## src/rtl/present_pkg.sv

```systemverilog
// present_pkg: shared constants, types and PRESENT cipher primitives.
// Holds the S-box / inverse S-box lookups, pLayer / inverse pLayer,
// the decryptor FSM state enum, the LA command framing struct and the
// address / read-select encodings. No ports.
package present_pkg;

  localparam int ROUNDS = 31;
  localparam int KEY_W  = 80;
  localparam int BLK_W  = 64;

  // Write addresses
  localparam logic [2:0] ADDR_CT_LO  = 3'd0;
  localparam logic [2:0] ADDR_CT_HI  = 3'd1;
  localparam logic [2:0] ADDR_KEY_LO = 3'd2;
  localparam logic [2:0] ADDR_KEY_MD = 3'd3;
  localparam logic [2:0] ADDR_KEY_HI = 3'd4;

  // Readback selects
  localparam logic [1:0] RD_PT_LO  = 2'd0;
  localparam logic [1:0] RD_PT_HI  = 2'd1;
  localparam logic [1:0] RD_STATUS = 2'd2;
  localparam logic [1:0] RD_CT_LO  = 2'd3;

  typedef enum logic [1:0] {S_IDLE, S_KEYEXP, S_ROUND, S_FINAL} state_e;

  // Field layout of the 39-bit LA command bus, MSB first.
  typedef struct packed {
    logic [1:0]  sel;
    logic        start;
    logic        wr;
    logic [2:0]  addr;
    logic [31:0] data;
  } la_cmd_t;

  // Nibble tables, entry x at bits [4x+3:4x].
  localparam logic [63:0] SBOX_TBL  = 64'h2174_8FE3_DA09_B65C;
  localparam logic [63:0] ISBOX_TBL = 64'hA970_364B_D21C_8FE5;

  function automatic logic [3:0] sbox(input logic [3:0] x);
    return SBOX_TBL[{x, 2'b00} +: 4];
  endfunction

  function automatic logic [3:0] inv_sbox(input logic [3:0] x);
    return ISBOX_TBL[{x, 2'b00} +: 4];
  endfunction

  function automatic logic [BLK_W-1:0] inv_sbox_layer(input logic [BLK_W-1:0] s);
    logic [BLK_W-1:0] r;
    for (int i = 0; i < 16; i++) r[4*i +: 4] = inv_sbox(s[4*i +: 4]);
    return r;
  endfunction

  // Bit i moves to (16*i) mod 63; bit 63 stays put.
  function automatic logic [BLK_W-1:0] player(input logic [BLK_W-1:0] s);
    logic [BLK_W-1:0] r;
    for (int i = 0; i < 63; i++) r[(16*i) % 63] = s[i];
    r[63] = s[63];
    return r;
  endfunction

  function automatic logic [BLK_W-1:0] inv_player(input logic [BLK_W-1:0] s);
    logic [BLK_W-1:0] r;
    for (int i = 0; i < 63; i++) r[i] = s[(16*i) % 63];
    r[63] = s[63];
    return r;
  endfunction

endpackage

```

## src/rtl/present_key_sched.sv

```systemverilog
// present_key_sched: combinational PRESENT-80 key update, both directions.
//   key_i [79:0]  current key register
//   rc_i  [4:0]   round counter
//   inv_i         0 = forward update, 1 = inverse update
//   key_o [79:0]  updated key
module present_key_sched
  import present_pkg::*;
(
  input  logic [KEY_W-1:0] key_i,
  input  logic [4:0]       rc_i,
  input  logic             inv_i,
  output logic [KEY_W-1:0] key_o
);

  logic [KEY_W-1:0] fwd, bwd;

  always_comb begin
    // forward: rotate left 61, S-box top nibble, counter into [19:15]
    fwd         = {key_i[18:0], key_i[79:19]};
    fwd[79:76]  = sbox(fwd[79:76]);
    fwd[19:15]  = fwd[19:15] ^ rc_i;
    // inverse undoes those steps in reverse order; rotate right 61 == left 19
    bwd         = key_i;
    bwd[19:15]  = bwd[19:15] ^ rc_i;
    bwd[79:76]  = inv_sbox(bwd[79:76]);
    key_o       = inv_i ? {bwd[60:0], bwd[79:61]} : fwd;
  end

endmodule

```

## src/rtl/present_dec_la.sv

```systemverilog
// present_dec_la: iterative PRESENT-80 decryptor driven over the LA bus.
//   wb_clk_i          system clock
//   wb_rst_ni         async active-low reset
//   la_data_in [38:0] {sel[1:0], start, wr, addr[2:0], data[31:0]}
//   la_data_out[31:0] registered readback (pt lo / pt hi / status / ct lo)
// Optional macro PRESENT_DEC_KEYCACHE_EN keeps K32 so repeat starts with an
// unchanged key skip key expansion.
module present_dec_la
  import present_pkg::*;
(
  input  logic        wb_clk_i,
  input  logic        wb_rst_ni,
  input  logic [38:0] la_data_in,
  output logic [31:0] la_data_out
);

  la_cmd_t          cmd_q;
  logic             wr_prev_q, st_prev_q;
  logic             wr_edge, st_edge, busy, cached;
  state_e           state_q, state_d;
  logic [4:0]       rc_q, rc_d;
  logic [BLK_W-1:0] ct_q, ct_d, blk_q, blk_d, pt_q, pt_d;
  logic [KEY_W-1:0] key_q, key_d, wk_q, wk_d, ks_out;
  logic             done_q, done_d;
  logic [31:0]      out_d, out_q;
`ifdef PRESENT_DEC_KEYCACHE_EN
  logic [KEY_W-1:0] kc_q, kc_d;
  logic             kc_vld_q, kc_vld_d;
  assign cached = kc_vld_q;
`else
  assign cached = 1'b0;
`endif

  assign wr_edge = cmd_q.wr    & ~wr_prev_q;
  assign st_edge = cmd_q.start & ~st_prev_q;
  assign busy    = (state_q != S_IDLE);

  // Inverse direction only while walking the rounds back down.
  present_key_sched u_ks (
    .key_i (wk_q),
    .rc_i  (rc_q),
    .inv_i (state_q == S_ROUND),
    .key_o (ks_out)
  );

  always_comb begin
    state_d = state_q;
    rc_d    = rc_q;
    ct_d    = ct_q;
    key_d   = key_q;
    blk_d   = blk_q;
    wk_d    = wk_q;
    pt_d    = pt_q;
    done_d  = done_q;
`ifdef PRESENT_DEC_KEYCACHE_EN
    kc_d     = kc_q;
    kc_vld_d = kc_vld_q;
`endif
    // Write first so a same-cycle start sees the new words.
    if (!busy && wr_edge) begin
      done_d = 1'b0;
      case (cmd_q.addr)
        ADDR_CT_LO:  ct_d[31:0]   = cmd_q.data;
        ADDR_CT_HI:  ct_d[63:32]  = cmd_q.data;
        ADDR_KEY_LO: key_d[31:0]  = cmd_q.data;
        ADDR_KEY_MD: key_d[63:32] = cmd_q.data;
        ADDR_KEY_HI: key_d[79:64] = cmd_q.data[15:0];
        default: ;
      endcase
`ifdef PRESENT_DEC_KEYCACHE_EN
      if (cmd_q.addr inside {ADDR_KEY_LO, ADDR_KEY_MD, ADDR_KEY_HI}) kc_vld_d = 1'b0;
`endif
    end
    case (state_q)
      S_IDLE: if (st_edge) begin
        done_d = 1'b0;
        blk_d  = ct_d;
`ifdef PRESENT_DEC_KEYCACHE_EN
        if (kc_vld_d) begin
          wk_d    = kc_q;
          rc_d    = 5'(ROUNDS);
          state_d = S_ROUND;
        end else begin
          wk_d    = key_d;
          rc_d    = 5'd1;
          state_d = S_KEYEXP;
        end
`else
        wk_d    = key_d;
        rc_d    = 5'd1;
        state_d = S_KEYEXP;
`endif
      end
      S_KEYEXP: begin
        wk_d = ks_out;
        if (rc_q == 5'(ROUNDS)) begin
          state_d = S_ROUND;   // rc stays at 31 for the first inverse round
`ifdef PRESENT_DEC_KEYCACHE_EN
          kc_d     = ks_out;
          kc_vld_d = 1'b1;
`endif
        end else begin
          rc_d = rc_q + 5'd1;
        end
      end
      S_ROUND: begin
        blk_d = inv_sbox_layer(inv_player(blk_q ^ wk_q[79:16]));
        wk_d  = ks_out;
        if (rc_q == 5'd1) state_d = S_FINAL;
        else              rc_d    = rc_q - 5'd1;
      end
      S_FINAL: begin
        pt_d    = blk_q ^ wk_q[79:16];   // whitening with K1
        done_d  = 1'b1;
        state_d = S_IDLE;
      end
      default: state_d = S_IDLE;
    endcase
  end

  always_comb begin
    out_d = '0;
    case (cmd_q.sel)
      RD_PT_LO:  out_d = pt_q[31:0];
      RD_PT_HI:  out_d = pt_q[63:32];
      RD_STATUS: out_d = {29'b0, cached, done_q, busy};
      RD_CT_LO:  out_d = ct_q[31:0];
      default:   out_d = '0;
    endcase
  end

  always_ff @(posedge wb_clk_i or negedge wb_rst_ni) begin
    if (!wb_rst_ni) begin
      cmd_q     <= '0;
      wr_prev_q <= 1'b0;
      st_prev_q <= 1'b0;
      state_q   <= S_IDLE;
      rc_q      <= '0;
      ct_q      <= '0;
      key_q     <= '0;
      blk_q     <= '0;
      wk_q      <= '0;
      pt_q      <= '0;
      done_q    <= 1'b0;
      out_q     <= '0;
    end else begin
      cmd_q     <= la_cmd_t'(la_data_in);
      wr_prev_q <= cmd_q.wr;
      st_prev_q <= cmd_q.start;
      state_q   <= state_d;
      rc_q      <= rc_d;
      ct_q      <= ct_d;
      key_q     <= key_d;
      blk_q     <= blk_d;
      wk_q      <= wk_d;
      pt_q      <= pt_d;
      done_q    <= done_d;
      out_q     <= out_d;
    end
  end

`ifdef PRESENT_DEC_KEYCACHE_EN
  always_ff @(posedge wb_clk_i or negedge wb_rst_ni) begin
    if (!wb_rst_ni) begin
      kc_q     <= '0;
      kc_vld_q <= 1'b0;
    end else begin
      kc_q     <= kc_d;
      kc_vld_q <= kc_vld_d;
    end
  end
`endif

  assign la_data_out = out_q;

endmodule
```

## config.mk

```make
export PLATFORM = ihp-sg13g2
export DESIGN_NAME = present_dec_la
export DESIGN_NICKNAME = d
export VERILOG_FILES = /design/src/rtl/present_pkg.sv /design/src/rtl/present_key_sched.sv /design/src/rtl/present_dec_la.sv
export SDC_FILE = /design/constraint.sdc
export NUM_CORES = 1
export LEC_CHECK = 0
export ABC_AREA = 0
export BUFFER_PORTS_ARGS = -buffer_cell sg13g2_buf_2
export CAP_MARGIN = 10
export CORE_UTILIZATION = 56
export CTS_BUF_LIST = sg13g2_buf_8
export CTS_CLUSTER_DIAMETER = 60
export DETAILED_ROUTE_END_ITERATION = 7
export PLACE_DENSITY = 0.79
export SYNTH_ARGS = -nofsm -noshare
export SYNTH_HDL_FRONTEND = slang
export SYNTH_SLANG_ARGS = --single-unit
```

## constraint.sdc

```tcl
create_clock -name wb_clk_i -period 1.25 [get_ports wb_clk_i]
set_input_delay 0.1875 -clock wb_clk_i [delete_from_list [all_inputs] [get_ports wb_clk_i]]
set_output_delay 0.1875 -clock wb_clk_i [all_outputs]
set_load 0.005 [all_outputs]
```

# Yosys cells after proc, flatten, opt, wreduce, memory -nomap -nowiden

Cells that the tools add are included.

$add $sub $neg: 2
Bitwise gates (word level): 7
Reductions and logical operators: 14
Shift operators: 18
Muxes and demuxes: 24
Equal/unequal tests: 17

Operators with widths:

| cell                                                        | number |
|---|---|
| variable part select 64 x 7 -> 4 bit (first input constant) | 18 |
| two-way mux 80 bit                                          | 3 |
| case mux 80 bit (2 select lines)                            | 1 |
| two-way mux 32 bit                                          | 4 |
| two-way mux 64 bit                                          | 2 |
| case mux 32 bit (4 select lines)                            | 1 |
| case mux 64 bit (2 select lines)                            | 1 |
| bitwise XOR 64 bit                                          | 1 |
| two-way mux 16 bit                                          | 1 |
| two-way mux 5 bit                                           | 3 |
| case mux 5 bit (3 select lines)                             | 1 |
| inequality test 2 bit (second input constant)               | 5 |
| bitwise XOR 5 bit                                           | 2 |
| == test 2 bit (second input constant)                       | 4 |
| case mux 2 bit (4 select lines)                             | 1 |
| == test 3 x 2 -> 1 bit (second input constant)              | 2 |
| two-way mux 2 bit                                           | 3 |
| nonzero test 2 bit                                          | 3 |
| adder 5 x 1 -> 5 bit (second input constant)                | 1 |
| == test 5 x 1 -> 1 bit (second input constant)              | 1 |
| == test 5 bit (second input constant)                       | 1 |
| subtractor 5 x 1 -> 5 bit (second input constant)           | 1 |
| == test 2 x 1 -> 1 bit (second input constant)              | 2 |
| logical NOT 2 bit                                           | 2 |
| other kinds (14)                                            | 18 |

Output and inout bits: 32
Word-level logic and storage cells: 98
Bits in registers: 433
Input bits: 41

# Depth between registers and ports, before layout

Gate-level depths: netlist of run 1.

Depth in word-level cells: 6
Depth in mapped cells: 9

# Modules after synthesis

From an unflattened synthesis of run 1, not the netlist that was laid out.

Cells, all modules: 2102
Area, all modules: 39823.0 um^2

Modules (own cells, without submodules):

| module            | cells each | sequential area each (um^2) | area an instance (um^2) | instances |
|---|---|---|---|---|
| present_dec_la    | 1944       | 21212.2                     | 37544.1                 | 1 |
| present_key_sched | 158        | 0.0                         | 2278.8                  | 1 |

# Worst setup path after synthesis of run 1

Ideal clock, no wire load.

Kind: flip-flop to flip-flop
From: reg state_q[0]
To: reg wk_q[15]
Arrival: 1.160 ns
Buffers on the path: 4
Period minus slack after synthesis: 1.283 ns
Path slack: -0.033 ns
Cell stages (with the launch flop): 10
Cells stage by stage: dfrbpq_1 -> buf_8 -> or2_1 -> buf_4 -> nor4_2 -> buf_4 -> buf_8 -> mux2_1 -> a221oi_1 -> o21ai_1

Cells in the longest elaborated chain, start to end: 6

RTL lines:

| item                             | line                  | source |
|---|---|---|
| from (decl)                      | present_dec_la.sv:20  | `state_e state_q, state_d;` |
| from (signal assigned)           | present_dec_la.sv:150 | `state_q <= state_d;` |
| nonzero test 2 bit               | present_dec_la.sv:36  | `assign busy = (state_q != S_IDLE);` |
| logical NOT 1 bit                | present_dec_la.sv:60  | `if (!busy && wr_edge) begin` |
| logical AND 1 bit                | present_dec_la.sv:60  |  |
| two-way mux 80 bit               | present_dec_la.sv:60  |  |
| named net key_d[15]              | present_dec_la.sv:23  | `logic [KEY_W-1:0] key_q, key_d, wk_q, wk_d, ks_out;` |
| two-way mux 80 bit               | present_dec_la.sv:75  | `S_IDLE: if (st_edge) begin` |
| case mux 80 bit (2 select lines) | present_dec_la.sv:74  | `case (state_q)` |
| to (signal assigned)             | present_dec_la.sv:155 | `wk_q <= wk_d;` |
| to (decl)                        | present_dec_la.sv:23  |  |

The timed path passes the listed nets, and every way through them passes these cells. The select of a mux whose other input is x is not followed.
A chain may end at the register's enable or synchronous reset.

# Final worst setup path of run 1

From: reg state_q[0]
To: reg wk_q[48]

Same word-level chain as after synthesis.

==> impl_metrics.csv, run 1 <==
group,metric,value,unit
drt,antenna_left,0,
cells_and_area,final_area,46700,um^2
cells_and_area,antenna_cells,0,
power,clock_power_share,0.149,
sta,final-setup-viol-count,82,
sta,fin_skew,0.0125,ns
power,p_switching,17.9,mW
clocking,cts_htree_levels,4,
global_routing,grt_pass1_vias,17600,
cells_and_area,final_cells,2624,
clocking,clock-sinks,433,
power,vdd_drop_max,29000,uV
place,gp_congestion,0.537,
floorplan,io_pins,73,
yosys,synth.distinct_cells,33,
worst_setup_path,reg2reg_from,"state_q[0]",
place,pre_cts_ws,-0.137,ns
floorplan,dieArea,89200,um^2
clocking,insertion_delay,0.34,ns
drt,routedWlPerCell,34.9,um
power,p_int,39.4,mW
power,p_leak,1760,nW
floorplan,core_area,68600,um^2
worst_setup_path,path_class,"flop to flop",
global_routing,grt_max_degree,17,
sta,min_period_over_period,1.12,
yosys,dominantRegCellSynth,"dfrbpq_1",
yosys,synth_top_area_share,0.545,
global_routing,grt_use_total,0.128,
power,swShare,0.312,
yosys,synth_compound_area_frac,0.128,
sta,fin_ws,-0.148,ns
yosys,yosys.area_share.simple,0.100,
sta,slew_viol_final,0,
drt,wl_metal4,7550,um
clocking,cts_root_buf,"buf_8",
cells_and_area,final.fill_count,2947,
drt,first_pass_iters,5,
sta,period_needed,1.40,ns
global_routing,grt_remaining_overflow,0,
worst_setup_path,startpoint_type,"flop",
cells_and_area,drive_above_1_share,0.164,
clocking,cts_tree,"done",
yosys,yosysMostFrequentCell,"dfrbpq_1",
drt,dr_wl_metal3,41700,um
power,seqPwrFrac,0.485,
worst_setup_path,worstPathRequired,1.47,ns
worst_setup_path,critPathCaptureType,"flop",
sta,drv_fanout,1,
flow_run,drv_cap,0,
status,outcome,"finished, violations left",
sta,fmax,715,MHz
yosys,yosysTopAreaCell,"dfrbpq_1",
global_routing,antenna_found_initial,0,
sta,max-slew-margin-rel,0.849,
sta,tns,-3.54,ns
clocking,numCtsBuffers,74,
yosys,synth_cells,2072,
drt,wl_metal2,42200,um
drt,vias,18400,
sta,final-hold-violation-count,0,
drt,wl,91600,um
yosys,ys_ff_latch,433,
drt,viasPerCell,7.00,
place,port_buffers,72,
sta,rsz0062_at_grt,"yes",
clocking,cts_buffer_depth,3,
yosys,synthTopCellsByArea,"dfrbpq_1 (54%), mux2_1 (9.5%), o21ai_1 (5.5%), xnor2_1 (4.4%), nand2_1 (4.0%)",
sta,worst_pin_slew,0.379,ns
cells_and_area,syn_to_final_growth,20.0,%
status,failed_checks,"max-fanout violations, negative setup slack",
yosys,ys_warn_count,1,
worst_setup_path,crit_fanout,6,
yosys,synth_area,38900,um^2
drt,drt_iter0_markers,1645,
yosys,synth_fp_nets,2113,
global_routing,grt_pass1_wl,132000,um
place,dp.cells,2387,
clocking,clk_pin_slew,0.03,ns
floorplan,start_util,0.567,
yosys,syn_area_per_cell,18.8,um^2
floorplan,fp-row-count,69,
yosys,synth_mux_area_frac,0.0976,
power,comb_power_share,0.366,
worst_setup_path,cp.arrival,1.62,ns
hold_path,hp-start,"cmd_q[35]",
place,place_area,42400,um^2
floorplan,die_h,299,um
yosys,synth_comb_area_leader,"compound AO/OA/AOI/OAI gates",
yosys,yosysSeqAreaShare,0.545,
cells_and_area,fin_nets,2650,
place,dp_hpwl,70600,um
worst_setup_path,startpoint,"state_q[0]",
floorplan,taps,0,
power,p_per_area,1230,nW/um^2
floorplan,die_w,299,um
yosys,synth_top_cells_by_count,"dfrbpq_1 (433), o21ai_1 (234), nand2_1 (217), mux2_1 (203), buf_1 (147)",
hold_path,hp-class,"flop to flop",
yosys,synth_xor_area_frac,0.0645,
drt,drc_errors,0,
power by group through the flow:
stage | Sequential [mW] | Clock, mW | Combinational [mW]
after detailed placement | 27.8 | 0 | 19.0
after global routing | 28.0 | 9.07 | 22.4
after floorplan | 26.3 | 0 | 13.6
after global placement | 27.7 | 0 | 18.0
final | 27.8 | 8.55 | 20.9
after CTS | 27.7 | 8.53 | 19.3
layer usage:
layer,part of all wire,track usage
Metal5,0.0013,0
Metal2,0.46,0.298
Metal4,0.082,0.0111
Metal3,0.45,0.213
stage by stage:
stage	total power, mW	hold slack (ns)	utilization
global route	59.5	0.227	0.681
CTS	55.5	0.224	0.661
detailed placement	46.8	0.213	0.618
global placement	45.7	0.210	0.618
finish	57.2	0.223	0.681
floorplan	39.9	0.201	-
cell usage in the layout (no fill, tap or decap), types with 5 or more instances in the layout:
cell and n:
xnor2_1 117, or2_1 7, buf_1 366, buf_4 27, a221oi_1 85, a21oi_1 49, a22oi_1 96, nor2_1 78
xor2_1 56, nand2_1 199, nand4_1 12, nor2b_1 8, nand2b_1 20, nand3_1 35, nor2_2 5, buf_8 162
nand2_2 18, buf_16 13, mux2_1 193, and3_1 14, mux2_2 10, dfrbpq_1 431, buf_2 173, dlygate4sd3_1 39
a21oi_2 8, o21ai_1 234, and2_1 26, a21o_1 6, nor3_1 31, nand3b_1 5, inv_1 76
layout make-up:
cell class,instances,area (um^2),area share
Multi-Input combinational cell,1330,15400,0.329
Clock buffer,83,1960,0.0419
Inverter,73,401,0.00858
Timing Repair Buffer,697,7710,0.165
Clock inverter,8,63.5,0.00136
Sequential cell,433,21200,0.454
critical path, stage by stage, from the launching register on:
cell and delay [ns]:
dfrbpq_2 0.19, or2_1 0.14, nor4_2 0.21, buf_1 0.14, buf_8 0.11, buf_16 0.08, mux2_1 0.16, a221oi_1 0.16
o21ai_1 0.09
kinds of logic (layout without fill, tap and decap cells):
logic type	Yosys count	after routing
compound gates	478	478
simple gates	473	473
flops	433	433
buf+inv	309	861
mux	206	206
xor+xnor	173	173
registers in the layout, summed over array words and instances, names as in the netlist, 2 cells and up:
signal / cells
pt_q: 64
cmd_q: 39
blk_q: 64
state_q: 2
rc_q: 5
ct_q: 64
wk_q: 80
key_q: 80
la_data_out: 32
path summary, 6_finish.rpt:
kind                                   to  slack [ns]  cells after the start
worst max-delay path             wk_q[48]       -0.15                      8
worst min-delay path            wr_prev_q        0.22                      0
worst max register to register   wk_q[48]       -0.15                      8
worst min register to register  wr_prev_q        0.22                      0
max in group asynchronous        wk_q[42]        0.50                      5
min in group asynchronous        wk_q[50]        0.27                      2
what timing repair did:
item | 4_1_cts | 5_1_grt
resized for setup | 28 | 90
setup buffers | 17 | 91
hold buffers | 39 | 0
pin swaps | 21 | 103
endpoints found under the setup margin | 104 | 147
hold endpoints to repair | 39 | 0
No activity file was read; power rests on OpenSTA's default activity.
==> run 2, diff against run 1 <==
--- a/config.mk
+++ b/config.mk
@@ -7,7 +7,8 @@
 export LEC_CHECK = 0
 export ABC_AREA = 0
 export BUFFER_PORTS_ARGS = -buffer_cell sg13g2_buf_2
-export CAP_MARGIN = 10
+export CAP_MARGIN = 25
+export CORE_MARGIN = 22
 export CORE_UTILIZATION = 56
 export CTS_BUF_LIST = sg13g2_buf_8
 export CTS_CLUSTER_DIAMETER = 60
==> run 2 against run 1 <==
The flow still finishes with violations (max-fanout violations, negative setup slack). Power shrank 0.65%. Die area grew 6.1%. Combinational power shrank 2%. Clock skew grew 0.0012 ns. First-iteration DRC count shrank 6.6%. Maximum frequency shrank 4.1%. Critical path depth grew 1. Final area shrank 0.29%. Count of clock-buffer cells in the layout is the same. Global-route usage shrank 0.46 points. Core utilization shrank 0.32 points. Critical endpoint is now wk_q[37].
==> impl_metrics.csv, run 2 (synthesis gave the netlist of run 1 again) <==
group,metric,value,unit
status,outcome,"finished, violations left",
status,failed_checks,"max-fanout violations, negative setup slack",
power,power,56.9,mW
sta,final-hold-violation-count,0,
sta,rsz0062_at_grt,"yes",
place,gp_congestion,0.524,
sta,slew_viol_final,0,
cells_and_area,syn_to_final_growth,19.6,%
drt,routedWlPerCell,35.5,um
power,p_per_area,1220,nW/um^2
worst_setup_path,path_class,"flop to flop",
sta,worst_pin_slew,0.436,ns
worst_setup_path,max_stage_delay,0.19,ns
clocking,cts_htree_levels,4,
worst_setup_path,crit_path_top_delay_cell,"dfrbpq_2",
sta,period_needed,1.46,ns
cells_and_area,antenna_cells,0,
floorplan,taps,0,
clocking,numCtsBuffers,74,
power,comb_power_share,0.361,
drt,viasPerCell,7.06,
worst_setup_path,path_buf_inv,4,
cells_and_area,layout_common_cells,"dfrbpq_1 (430), buf_1 (392), o21ai_1 (234), mux2_1 (199), nand2_1 (198)",
sta,fin_skew,0.0136,ns
power,swShare,0.312,
clocking,clk_pin_slew,0.03,ns
worst_setup_path,worstPathRequired,1.46,ns
floorplan,io_pins,73,
clocking,clock-sinks,433,
drt,first_pass_iters,5,
power,clock_power_share,0.151,
global_routing,grt_pass1_wl,135000,um
sta,fmax,686,MHz
drt,antenna_left,0,
cells_and_area,final_util,0.678,
floorplan,fp-row-count,69,
flow_run,drv_cap,0,
cells_and_area,final_common_cell,"dfrbpq_1",
worst_setup_path,cp.arrival,1.67,ns
sta,fin_ws,-0.207,ns
place,port_buffers,72,
floorplan,die_h,308,um
cells_and_area,final_cells,2634,
worst_setup_path,startpoint_type,"flop",
global_routing,grt_remaining_overflow,0,
place,dp.cells,2401,
worst_setup_path,crit_fanout,6,
drt,drc_errors,0,
global_routing,grt_use_total,0.124,
power,p_switching,17.7,mW
floorplan,die_w,308,um
power,seqPwrFrac,0.488,
sta,hold_ws,0.232,ns
sta,tns,-12.03,ns
clocking,insertion_delay,0.35,ns
worst_setup_path,cp_top_family,"buffers and inverters",
hold_path,hp-class,"flop to flop",
drt,drt_iter0_markers,1537,
power,vdd_drop_max,29400,uV
power,p_leak,1770,nW
drt,wl,93500,um
worst_setup_path,crit_chain,"or2_1 -> buf_2 -> nor4_2 -> buf_2 -> buf_8 -> buf_8 -> mux2_1 -> o21ai_1 -> o21ai_1",
place,dp_hpwl,70800,um
worst_setup_path,worst-r2r-setup-slack,-0.21,ns
floorplan,core_area,68700,um^2
clocking,cts_root_buf,"buf_8",
cells_and_area,drive_above_1_share,0.154,
global_routing,antenna_found_initial,0,
power,p_int,39.1,mW
sta,drv_fanout,1,
floorplan,start_util,0.566,
cells_and_area,top_regs,"key_q (80), wk_q (80)",
cells_and_area,fin_nets,2659,
sta,final-setup-viol-count,172,
sta,max-slew-margin-rel,0.826,
drt,vias,18600,
worst_setup_path,critPathCaptureType,"flop",
sta,min_period_over_period,1.17,
global_routing,grt_max_degree,17,
floorplan,dieArea,94700,um^2
clocking,cts_buffer_depth,3,
global_routing,grt_pass1_vias,17600,
clocking,cts_tree,"done",
## run 2: cell count changes in the layout (fill, tap and decap cells not counted), moves of 2 or more
cell and delta:
buf_1 +26, buf_8 -14, mux2_1 +6, mux2_2 -6, a21oi_1 +5, a21oi_2 -5
buf_2 -5, inv_2 +3, buf_16 +2
## run 2: layout make-up
type,count,area (um^2)
multi-input cells,1330,15300
repair buffers,706,7610
fillers,2956,22200
clock buffers,83,1960
flip-flops and latches,433,21200
clock inverters,9,61.7
inverters,73,401
## run 2: worst paths after layout
check	startpoint	end	cells past startpoint
min in group asynchronous	wb_rst_ni	blk_q[41]	3
max reg2reg	state_q[1]	wk_q[37]	9
min	cmd_q[35]	wr_prev_q	0
max in group asynchronous	wb_rst_ni	wk_q[30]	6
max	state_q[1]	wk_q[37]	9
min reg2reg	cmd_q[35]	wr_prev_q	0
## run 2: timing repair
action | CTS | global route
hold endpoints to repair | 39 | 0
hold buffers | 39 | 0
setup endpoints to repair | 127 | 169
pin swaps | 30 | 116
setup buffers | 32 | 73
gates resized for setup | 39 | 94
## run 2: stage by stage
| step | area (um^2) | setup WS [ns] |
|---|---|---|
| detailed placement | 42200 | -0.126 |
| floorplan | 39000 | -0.00517 |
| CTS | 45300 | -0.0776 |
| global route | 46600 | -0.273 |
| global placement | 42200 | -0.0745 |
| finish | 46600 | -0.207 |
## run 2: routing by layer
metal / wire length (um) / global-route usage / share of wire
Metal2: 42800 / 0.293 / 0.46
Metal3: 41900 / 0.203 / 0.45
Metal4: 8460 / 0.00964 / 0.090
Metal5: 346 / 0 / 0.0037
## run 2: power groups by stage
stage / combinational, mW / sequential, mW / clock (mW)
2_1_floorplan: 13.6 / 26.3 / 0
3_3_place_gp: 17.7 / 27.7 / 0
3_5_place_dp: 18.7 / 27.9 / 0
4_1_cts: 19.2 / 27.7 / 8.52
5_1_grt: 22.1 / 28.0 / 9.01
6_report: 20.5 / 27.8 / 8.59
==> run 3, diff against run 2 <==
--- a/config.mk
+++ b/config.mk
@@ -8,6 +8,7 @@
 export ABC_AREA = 0
 export BUFFER_PORTS_ARGS = -buffer_cell sg13g2_buf_2
 export CAP_MARGIN = 25
+export CORE_ASPECT_RATIO = 1.5
 export CORE_MARGIN = 22
 export CORE_UTILIZATION = 56
 export CTS_BUF_LIST = sg13g2_buf_8
==> run 3 against run 2 <==
The run ends with negative setup slack unresolved. Clock power fell by 15%. Global-route usage grew 0.39 points. First-iteration DRC count rose by 21%. Count of clock-buffer cells in the layout fell by 18. Clock skew down 0.00099 ns. Maximum frequency rose by 0.39%. Worst hold slack worse by 0.12 ns. Combinational power up 2%. Highest routed layer unchanged. Sequential cell count unchanged. Die area increased by 0.51%.
==> impl_metrics.csv, run 3 (synthesis gave the netlist of run 1 again) <==
group,metric,value,unit
global_routing,grt_pass1_wl,137000,um
cells_and_area,final_util,0.675,
drt,routedWlPerCell,37.3,um
cells_and_area,final_cells,2599,
floorplan,taps,0,
drt,first_pass_iters,7,
drt,drc_errors,0,
floorplan,fp-row-count,85,
cells_and_area,final_area,46700,um^2
clocking,clk_pin_slew,0.04,ns
worst_setup_path,max_stage_delay,0.21,ns
hold_path,hp-class,"input pin to asynchronous set/reset pin",
flow_run,drv_cap,0,
cells_and_area,fin_nets,2637,
worst_setup_path,crit_chain,"or2_1 -> buf_2 -> nor4_2 -> buf_8 -> buf_8 -> mux2_1 -> a221oi_1 -> o21ai_1",
floorplan,dieArea,95100,um^2
worst_setup_path,crit_path_top_delay_cell,"a221oi_1",
status,outcome,"finished, violations left",
place,dp.cells,2384,
global_routing,grt_use_total,0.128,
clocking,cts_buffer_depth,3,
sta,tns,-15.29,ns
sta,final-setup-viol-count,178,
worst_setup_path,worstPathRequired,1.45,ns
floorplan,core_area,69100,um^2
worst_setup_path,path_class,"flop to flop",
drt,wl,97000,um
place,dp_hpwl,73800,um
sta,fin_skew,0.0127,ns
power,vdd_drop_max,19300,uV
sta,rsz0062_at_grt,"yes",
floorplan,start_util,0.563,
place,gp_congestion,0.551,
status,failed_checks,"negative setup slack",
cells_and_area,syn_to_final_growth,19.8,%
sta,period_needed,1.45,ns
global_routing,antenna_found_initial,0,
cells_and_area,drive_above_1_share,0.169,
worst_setup_path,cp_common_cell,"buf_8",
worst_setup_path,startpoint_type,"flop",
cells_and_area,antenna_cells,0,
sta,fin_ws,-0.202,ns
cells_and_area,final_common_cell,"dfrbpq_1",
floorplan,io_pins,73,
clocking,cts_htree_levels,3,
power,p_leak,1800,nW
drt,viasPerCell,7.28,
sta,max-slew-margin-rel,0.867,
sta,slew_viol_final,0,
worst_setup_path,crit_fanout,8,
place,port_buffers,72,
clocking,clock-sinks,433,
cells_and_area,top_regs,"key_q (80), wk_q (80)",
worst_setup_path,cp.arrival,1.66,ns
floorplan,die_h,367,um
sta,drv_fanout,0,
clocking,cts_tree,"done",
drt,vias,18900,
power,p_per_area,1200,nW/um^2
sta,fmax,689,MHz
drt,antenna_left,0,
cells_and_area,layout_common_cells,"dfrbpq_1 (426), buf_1 (347), o21ai_1 (234), nand2_1 (200), mux2_1 (198)",
sta,min_period_over_period,1.16,
global_routing,grt_pass1_vias,17500,
global_routing,grt_remaining_overflow,0,
power,power,56.0,mW
worst_setup_path,critPathCaptureType,"flop",
clocking,insertion_delay,0.33,ns
sta,final-hold-violation-count,0,
place,place_area,42300,um^2
global_routing,grt_max_degree,9,
floorplan,die_w,259,um
drt,drt_iter0_markers,1854,
clocking,cts_root_buf,"buf_8",
sta,worst_pin_slew,0.335,ns
clocking,numCtsBuffers,65,
## run 3: stage by stage
stage | hold slack [ns] | setup WS [ns]
4_1_cts | 0.0779 | -0.104
2_1_floorplan | 0.201 | -0.00517
5_1_grt | 0.0563 | -0.250
3_3_place_gp | 0.211 | -0.0925
3_5_place_dp | 0.213 | -0.133
6_report | 0.108 | -0.202
## run 3: path summary, 6_finish.rpt
path                       depth (start not counted)         endpoint  slack [ns]  startpoint
max                                                8         wk_q[27]       -0.20  state_q[1]
min                                                1  la_data_out[26]        0.11   wb_rst_ni
max reg2reg                                        8         wk_q[27]       -0.20  state_q[1]
min reg2reg                                        0        st_prev_q        0.22   cmd_q[36]
max in group asynchronous                          5         ct_q[26]        0.39   wb_rst_ni
min in group wb_clk_i                              0        st_prev_q        0.22   cmd_q[36]
## run 3: final cells by class
| class | count | area, um^2 |
|---|---|---|
| clock buffers | 65 | 1530 |
| multi-input cells | 1330 | 15400 |
| fillers | 2971 | 22400 |
| inverters | 73 | 412 |
| clock inverters | 5 | 49.0 |
| flip-flops and latches | 433 | 21200 |
| repair buffers | 693 | 8020 |
## run 3: report_power, final
part           switching, mW  internal (mW)
clock                   3.45           3.86
combinational           11.7           9.31
sequential              2.60           25.2
## run 3: metal layers
layer | vias to the layer above | track usage | wire [um]
Metal5 | - | 0.000215 | 334
Metal4 | 32 | 0.0325 | 14700
Metal3 | 1375 | 0.164 | 35700
Metal2 | 8917 | 0.341 | 46200
Metal1 | 8599 | - | -
## run 3: critical path, delay by kind of cell (launching register included)
family                 cells  cell delay, ns
buffers and inverters      3            0.36
AO/OA/AOI/OAI              2            0.32
AND/OR/NAND/NOR            2            0.26
multiplexers               1            0.20
flip-flops                 1            0.19
## run 3: what timing repair did
action                                  CTS  global route
gates cloned                              0             0
hold buffers                             39             0
hold endpoints to repair                 39             0
endpoints found under the setup margin  142           181
pin swaps                                53            87
resized for setup                        68           126
setup buffers                            42            77
